<file path="config.mk">
export PLATFORM = ihp-sg13g2
export DESIGN_NAME = dac_interp_upsampler
export DESIGN_NICKNAME = d
export VERILOG_FILES = /design/src/rtl/dac_interp_upsampler.sv
export SDC_FILE = /design/constraint.sdc
export NUM_CORES = 1
export LEC_CHECK = 0
export BUFFER_PORTS_ARGS = -buffer_cell sg13g2_buf_1
export CORE_UTILIZATION = 56
export CTS_CLUSTER_SIZE = 7
export DETAILED_ROUTE_END_ITERATION = 8
export GPL_ROUTABILITY_DRIVEN = 0
export GPL_TIMING_DRIVEN = 0
export PLACE_DENSITY = 0.85
export SYNTH_ARGS = -nofsm -noshare
export SYNTH_HDL_FRONTEND = slang
export SYNTH_SLANG_ARGS = --single-unit
</file>
<file path="constraint.sdc">
create_clock -name clk_i -period 1.3 [get_ports clk_i]
set_input_delay 0.195 -clock clk_i [delete_from_list [all_inputs] [get_ports clk_i]]
set_output_delay 0.195 -clock clk_i [all_outputs]
set_load 0.02 [all_outputs]
</file>
<file path="src/rtl/dac_interp_upsampler.sv">
// dac_interp_upsampler: takes one signed sample per frame of N = 2**OSR_LOG2
// clocks and emits one oversampled value per clock for the FIR/sigma-delta
// chain. The frame start (X0) and end (X1) values come from a one-entry
// input buffer.
// Build option: define DAC_INTERP_LINEAR_EN for linear interpolation between
// X0 and X1. Leave it undefined for a zero-order hold (dac_o = X0).
module dac_interp_upsampler #(
    parameter int BW       = 16,
    parameter int OSR_LOG2 = 3
) (
    input  logic                 clk_i,
    input  logic                 rst_i,
    input  logic signed [BW-1:0] smp_i,
    input  logic                 smp_valid_i,
    output logic                 smp_ready_o,
    output logic signed [BW-1:0] dac_o,
    output logic                 run_o,
    output logic                 underrun_o
);

    typedef enum logic {
        IDLE = 1'b0,
        RUN  = 1'b1
    } state_t;

    state_t                state_q;
    state_t                state_d;
    logic signed [BW-1:0]  x0_q;
    logic signed [BW-1:0]  x1_q;
    logic signed [BW-1:0]  nxt_q;
    logic                  nxt_full_q;
    logic [OSR_LOG2-1:0]   k_q;
    logic                  underrun_q;

    logic                  accept;
    logic                  boundary;
    logic                  load_frame;
    logic                  consume;

    // The ready signal is a pure decode of the buffer flag, so valid never
    // reaches ready combinationally.
    assign smp_ready_o = ~nxt_full_q;
    assign accept      = smp_valid_i & ~nxt_full_q;
    assign boundary    = (state_q == RUN) && (k_q == {OSR_LOG2{1'b1}});
    assign run_o       = (state_q == RUN);
    assign underrun_o  = underrun_q;

    // Next-state logic. Both the first load from IDLE and each RUN boundary
    // start a new frame. The buffer is consumed only if it was already full
    // before the boundary cycle.
    always_comb begin
        state_d    = state_q;
        load_frame = 1'b0;
        consume    = 1'b0;
        case (state_q)
            IDLE: begin
                if (nxt_full_q) begin
                    load_frame = 1'b1;
                    consume    = 1'b1;
                    state_d    = RUN;
                end
            end
            RUN: begin
                if (boundary) begin
                    load_frame = 1'b1;
                    consume    = nxt_full_q;
                end
            end
            default: state_d = IDLE;
        endcase
    end

    // Control and sample registers: the FSM, the input buffer, the frame
    // endpoints, the phase counter and the underrun flag.
    always_ff @(posedge clk_i) begin
        if (rst_i) begin
            state_q    <= IDLE;
            x0_q       <= '0;
            x1_q       <= '0;
            nxt_q      <= '0;
            nxt_full_q <= 1'b0;
            k_q        <= '0;
            underrun_q <= 1'b0;
        end else begin
            state_q    <= state_d;
            underrun_q <= boundary & ~nxt_full_q;
            if (accept) begin
                nxt_q      <= smp_i;
                nxt_full_q <= 1'b1;
            end else if (consume) begin
                nxt_full_q <= 1'b0;
            end
            if (load_frame) begin
                x0_q <= x1_q;
                if (consume) begin
                    x1_q <= nxt_q;
                end
            end
            if (state_q == RUN) begin
                k_q <= k_q + 1'b1;
            end else begin
                k_q <= '0;
            end
        end
    end

`ifdef DAC_INTERP_LINEAR_EN
    localparam int ACC_W = BW + 1 + OSR_LOG2;

    logic signed [BW:0]      diff;
    logic signed [ACC_W-1:0] acc_q;
    logic                    unused_acc_msb;

    assign diff = {x1_q[BW-1], x1_q} - {x0_q[BW-1], x0_q};

    // The accumulator holds X0*N + k*(X1-X0). Because this value stays between
    // X0*N and X1*N, the output slice below cannot overflow.
    always_ff @(posedge clk_i) begin
        if (rst_i) begin
            acc_q <= '0;
        end else if (load_frame) begin
            acc_q <= {x1_q[BW-1], x1_q, {OSR_LOG2{1'b0}}};
        end else if (state_q == RUN) begin
            acc_q <= acc_q + {{OSR_LOG2{diff[BW]}}, diff};
        end
    end

    // Taking bits above OSR_LOG2 is an arithmetic shift right. The top bit is
    // only headroom for the intermediate sums.
    assign dac_o          = acc_q[OSR_LOG2 +: BW];
    assign unused_acc_msb = acc_q[ACC_W-1];
`else
    // Zero-order hold: repeat the frame start value for every phase.
    assign dac_o = x0_q;
`endif

endmodule
</file>
==> flow_metrics.env, run 1 <==
export IMPL_synth_warning_count=1
export IMPL_yosysUniqueCellTypes=19
export IMPL_report_final_hold_viol_count=0
export IMPL_reg2reg_depth=6
export IMPL_grt_max_degree=9
export IMPL_cp_required_ns=1.41
export IMPL_max_slew_worst_pin_slew_ns=0.268
export IMPL_switch_pwr_mw=0.478
export IMPL_layout_commonest_cell="sg13g2_buf_1"
export IMPL_insertedDiodeCount=0
export IMPL_synthCells=214
export IMPL_detail_route_drc_violations=0
export IMPL_rsz0062_at_grt="no"
export IMPL_place_detailed_hpwl_um=5330
export IMPL_track_usage=0.0655
export IMPL_timing_slew_headroom=0.893
export IMPL_flop_and_latch_count_out_of_synthesis=54
export IMPL_wire_per_inst_um=21.0
export IMPL_die_height_um=123
export IMPL_clock_buffer_count_from_cts=9
export IMPL_worstSetupPathType="flop to flop"
export IMPL_final_critical_path_setup_slack_ns=0.123
export IMPL_drt_initial_drc_count=68
export IMPL_timing_critical_path_cells="nand3_1 -> mux2_2 -> buf_4 -> buf_8 -> buf_2 -> mux2_1"
export IMPL_synth_top_cell_by_area="sg13g2_dfrbpq_1"
export IMPL_swShare=0.152
export IMPL_grt_busiest_layer="Metal2"
export IMPL_clock_latency_on_the_worst_skew_pair_ns=0.23
export IMPL_path_clk_slew_ns=0.05
export IMPL_setup_viol=0
export IMPL_global_route_usage_metal2=0.171
export IMPL_fin_crit_sh=0.905
export IMPL_synth_avg_cell_area_sq_um=20.4
export IMPL_fp_coreArea_sq_um=7300
export IMPL_avgViaCountPerCell=4.88
export IMPL_min_path_type="input pin to flop"
export IMPL_p_seq_frac=0.736
export IMPL_ff2ff_setup_slack_ns=0.12
export IMPL_critical_path_arrival_ns=1.29
export IMPL_max_clock_path_buffers=2
export IMPL_die_x_um=123
export IMPL_final_util=0.718
export IMPL_detail_route_antenna_nets=0
export IMPL_report_final_slew_viol_count=0
export IMPL_timing_rr_end="dac_o[8]"
export IMPL_firstDrtPassIters=4
export IMPL_synthDominantCellAreaShare=0.605
export IMPL_finalWorstPathRequiredPeriod_ns=1.18
export IMPL_count_of_input_and_output_buffers=36
export IMPL_global_route_overflow_total=0
export IMPL_maxCapViolations=0
export IMPL_max_freq_ghz=0.850
export IMPL_syn_cell_area_sq_um=4370
export IMPL_synth_sequential_area_ratio=0.605
export IMPL_flow_area_growth_from_synthesis_pct=20.1
export IMPL_mostFrequentLayoutCells="56 x sg13g2_buf_1, 54 x sg13g2_dfrbpq_1, 54 x sg13g2_tiehi, 49 x sg13g2_nor2b_1, 33 x sg13g2_nand2_1"
export IMPL_ys_top_cells_by_area="sg13g2_dfrbpq_1 61%, sg13g2_mux2_1 10%, sg13g2_nor2b_1 10%"
export IMPL_die_area_sq_um=15200
export IMPL_cts_tree="done"
export IMPL_final_layout_size_suffix_gt1_frac=0.0706
export IMPL_crit_path_top_delay_cell="sg13g2_dfrbpq_1"
export IMPL_p_int_mw=2.67
export IMPL_design_portCount=38
export IMPL_clock_sink_count=54
export IMPL_worst_slack_placed_ns=-0.0874
export IMPL_vdd_ir_drop_worst_v=0.00579
export IMPL_first_global_vias=1694
export IMPL_finalNetCount=345
export IMPL_global_route_usage_metal4=0
export IMPL_wirelength_um=6860
export IMPL_clockRootBuffer="sg13g2_buf_4"
export IMPL_p_per_area_nw_per_um2=601
export IMPL_critical_path_max_stage_delay_ns=0.23
export IMPL_start_util=0.598
export IMPL_use_metal3=0.100
export IMPL_routed_via_count=1591
export IMPL_pwr_share_clk=0.192
export IMPL_holdPathEnd="nxt_q[3]"
export IMPL_whs_path_depth=3
export IMPL_static_leakage_power_nw=155
export IMPL_end_kind="flop"
export IMPL_power_share_combinational=0.073
export IMPL_hold_path_startpoint="smp_i[3]"
export IMPL_worstReg2RegStart="k_q[0]"
export IMPL_status="completed"
export IMPL_taps=0
export IMPL_critical_path_max_fanout=8
export IMPL_ctsHtreeMaxLevel=3
export IMPL_placement_rows=22
export IMPL_start_kind="flop"
export IMPL_drv_fanout=0
export IMPL_antenna_found_initial=0
export IMPL_clock_skew_final_ns=0.00564
export IMPL_wire_length_of_the_first_global_routing_pass_um=10900
[state kept, by name, indices dropped and copies added, names as in the netlist]
register    cells
dac_o          16
run_o           1
x1_q           16
nxt_full_q      1
underrun_o      1
k_q             3
nxt_q          16
[stage by stage]
step / hold WS, ns / power [mW] / TNS [ns] / area [sq um] / instances
after floorplan: 0.269 / 2.51 / 0 / 4750 / 267
after global placement: 0.284 / 2.56 / 0 / 5020 / 303
after detailed placement: 0.287 / 2.58 / -0.600 / 5090 / 314
after CTS: 0.109 / 3.17 / 0 / 5240 / 326
after global routing: 0.104 / 3.25 / 0 / 5250 / 326
final: 0.118 / 3.15 / 0 / 5250 / 326
[kinds of logic after synthesis]
kind of cell,share of synthesized area
muxes,0.140
DFF,0.605
AOI/OAI and AO/OA,0.0386
other,0.00166
buffers and inverters,0.0336
and+or+nand+nor,0.174
xor gates and xnor gates,0.00664
[worst max-delay path by stage]
stage	depth (start not counted)	from	slack [ns]	to
floorplan	4	k_q[0]	0.34	x1_q[1]
global placement	5	smp_valid_i	0.20	nxt_q[10]
detailed placement	5	k_q[0]	-0.09	x1_q[2]
CTS	6	k_q[0]	0.05	dac_o[8]
global route	5	k_q[0]	0.04	x1_q[4]
finish	6	k_q[0]	0.12	dac_o[8]
[what timing repair did]
item                                    in CTS  in global routing
pin swaps                                    1                  0
setup buffers                                1                  0
gates resized for setup                      0                  1
hold buffers                                 0                  0
endpoints found under the setup margin       7                  8
[per-layer routing]
layer   share of wire  wire [um]
Metal3           0.42       2880
Metal4          0.013         87
Metal2           0.57       3890
Metal5              0          0
[Yosys cell counts (all sizes together)]
library cell	count
xnor2	1
nor2b	49
inv	2
nor3	2
nand2	33
mux2	33
dfrbpq	54
nand3	1
a21oi	18
tiehi	1
buf	13
xor2	1
nand2b	2
nor2	4
[final cells by class]
type                       count  area [sq um]
inverter                       2          10.9
buffer                        13           136
fill                         334          2060
timing repair buffer          48           350
clock buffer                   9           131
clock inverter                 2          10.9
sequential                    54          2650
tie                           54           392
multi-input combinational    144          1570
[power groups by stage]
| stage | Sequential, mW | Clock (mW) | Combinational, mW |
|---|---|---|---|
| floorplan | 2.35 | 0 | 0.164 |
| global placement | 2.35 | 0 | 0.210 |
| detailed placement | 2.35 | 0 | 0.227 |
| CTS | 2.32 | 0.622 | 0.229 |
| global route | 2.32 | 0.678 | 0.254 |
| finish | 2.32 | 0.604 | 0.229 |
[critical path: cells and delay by family (launching register included)]
family                 cells  cell delay, ns
AND/OR/NAND/NOR            1            0.17
buffers and inverters      3            0.33
multiplexers               2            0.34
flip-flops                 1            0.23
Power figures use the tool's default switching activity.
==> inputs of run 2 (changes only) <==
ABC_AREA = 1   (was default)
CORE_UTILIZATION = 57   (was 56)
==> run 2 against run 1 <==
- fmax decreased by 0.91%
- sequential power increased by 6%
- largest cell class unchanged
- cell count increased by 29%
- synthesized cell count increased by 41%
==> flow_metrics.env, run 2 <==
export IMPL_synthCells=301
export IMPL_critical_path_n_buffers_inverters=4
export IMPL_finalWorstPathRequiredPeriod_ns=1.19
export IMPL_flop_and_latch_count_out_of_synthesis=54
export IMPL_final_util=0.724
export IMPL_wirelength_um=7590
export IMPL_detailed_place_area_sq_um=5580
export IMPL_placement_rows=23
export IMPL_wire_length_on_metal3_um=3100
export IMPL_report_final_slew_viol_count=0
export IMPL_clock_sink_count=54
export IMPL_global_route_overflow_total=0
export IMPL_track_usage=0.0690
export IMPL_first_global_vias=2123
export IMPL_critical_path_max_stage_delay_ns=0.21
export IMPL_finalNetCount=440
export IMPL_metal2_wirelength_um=4330
export IMPL_timing_critical_path_cells="nand3_1 -> nand2_2 -> buf_8 -> buf_2 -> buf_2 -> buf_1 -> nand3_1 -> nand2_1 -> nor2b_2"
export IMPL_critical_path_arrival_ns=1.31
export IMPL_antenna_found_initial=0
export IMPL_report_final_hold_viol_count=0
export IMPL_synth_top_cell_by_area="sg13g2_dfrbpq_1"
export IMPL_worstSetupPathType="flop to flop"
export IMPL_ys_top_cells_by_area="sg13g2_dfrbpq_1 55%, sg13g2_nand3_1 6.2%, sg13g2_nand2_1 6.0%"
export IMPL_max_slew_worst_pin_slew_ns=0.184
export IMPL_layout_commonest_cell="sg13g2_buf_1"
export IMPL_path_depth=9
export IMPL_wire_length_of_the_first_global_routing_pass_um=12400
export IMPL_firstDrtPassIters=4
export IMPL_synth_avg_cell_area_sq_um=15.9
export IMPL_routed_via_count=2031
export IMPL_end_kind="flop"
export IMPL_crit_path_top_delay_cell="sg13g2_dfrbpq_1"
export IMPL_critical_path_max_fanout=8
export IMPL_whs_path_depth=2
export IMPL_cp_required_ns=1.42
export IMPL_clockRootBuffer="sg13g2_buf_4"
export IMPL_ctsHtreeMaxLevel=3
export IMPL_postSynth_topFlopCell="sg13g2_dfrbpq_1"
export IMPL_layout_cell_area_non_filler_sq_um=5740
export IMPL_drt_initial_drc_count=78
export IMPL_wire_per_inst_um=18.0
export IMPL_rsz0062_at_grt="no"
export IMPL_mostFrequentLayoutCells="60 x sg13g2_buf_1, 54 x sg13g2_inv_1, 54 x sg13g2_dfrbpq_1, 54 x sg13g2_tiehi, 40 x sg13g2_nand2_1"
export IMPL_path_clk_slew_ns=0.05
export IMPL_fin_crit_sh=0.914
export IMPL_detailroute_wirelength_metal4_um=155
export IMPL_taps=0
export IMPL_setup_viol=0
export IMPL_cts_tree="done"
export IMPL_p_per_area_nw_per_um2=632
export IMPL_reg2reg_depth=9
export IMPL_max_freq_ghz=0.842
export IMPL_design_portCount=38
export IMPL_synthDominantCellAreaShare=0.551
export IMPL_critical_path_top_delay_family="buffers and inverters"
export IMPL_detail_route_antenna_nets=0
export IMPL_start_util=0.605
export IMPL_clock_latency_on_the_worst_skew_pair_ns=0.23
export IMPL_final_layout_size_suffix_gt1_frac=0.157
export IMPL_drv_fanout=0
export IMPL_die_x_um=127
export IMPL_static_leakage_power_nw=166
export IMPL_fp_coreArea_sq_um=7930
export IMPL_grt_max_degree=9
export IMPL_timing_slew_headroom=0.926
export IMPL_start_kind="flop"
export IMPL_avgViaCountPerCell=4.82
export IMPL_timing_setup_tns_ns=0
export IMPL_clock_skew_final_ns=0.00487
export IMPL_min_path_type="input pin to flop"
export IMPL_post_synth_top_count_cell="sg13g2_dfrbpq_1"
export IMPL_flow_area_growth_from_synthesis_pct=19.6
export IMPL_status="completed"
export IMPL_clock_buffer_count_from_cts=9
export IMPL_die_area_sq_um=16100
export IMPL_place_detailed_hpwl_um=6120
export IMPL_maxCapViolations=0
export IMPL_count_of_input_and_output_buffers=37
export IMPL_syn_cell_area_sq_um=4800
export IMPL_detail_route_drc_violations=0
export IMPL_yosysUniqueCellTypes=17
export IMPL_synth_warning_count=1
export IMPL_insertedDiodeCount=0
export IMPL_max_clock_path_buffers=2
export IMPL_post_synth_most_frequent_cells="54 x sg13g2_dfrbpq_1, 52 x sg13g2_inv_1, 40 x sg13g2_nand2_1"
export IMPL_synth_sequential_area_ratio=0.551
export IMPL_die_height_um=127
export IMPL_vdd_ir_drop_worst_v=0.00447
export IMPL_worst_hold_slack_across_all_endpoints_ns=0.0907
## run 2: power breakdown
group	switching, mW	internal (mW)	total, mW
clock network	0.333	0.260	0.593
logic	0.293	0.278	0.571
registers	0.0390	2.42	2.46
total	0.665	2.96	3.63
## run 2: per-stage QoR
step | instances | setup WS [ns] | power (mW)
CTS | 421 | 0.0435 | 3.65
global placement | 391 | 0.385 | 3.02
finish | 421 | 0.112 | 3.63
floorplan | 354 | 0.444 | 2.91
detailed placement | 408 | -0.113 | 3.06
global route | 421 | 0.0149 | 3.77
## run 2: cell type report
type,instances,area (sq um)
timing repair buffer,56,414
inverter,52,283
buffer,17,183
sequential,54,2650
clock inverter,2,10.9
multi-input combinational,177,1680
clock buffer,9,131
tie,54,392
fill,371,2190
## run 2: routing by layer
metal / vias up / share of wire / track usage
Metal1: 1151 / - / -
Metal2: 845 / 0.57 / 0.190
Metal3: 33 / 0.41 / 0.0974
Metal4: 2 / 0.020 / 0
Metal5: - / 0.00026 / 0
## run 2: logic make-up after synthesis
logic type	share of synthesized area
simple gates	0.282
buf+inv	0.0972
flops	0.551
other cells	0.00151
compound gates	0.0681
## run 2: worst paths after layout
path / end / start / slack (ns)
setup / recovery: x1_q[8] / k_q[0] / 0.11
hold / removal: run_o / rst_i / 0.09
setup reg to reg: x1_q[8] / k_q[0] / 0.11
hold reg to reg: k_q[0] / k_q[0] / 0.29
## run 2: repair_timing
action | 4_1_cts | 5_1_grt
resized for setup | 1 | 3
hold buffers | 0 | 0
setup buffers | 2 | 0
endpoints found under the setup margin | 16 | 17
pin swaps | 2 | 0
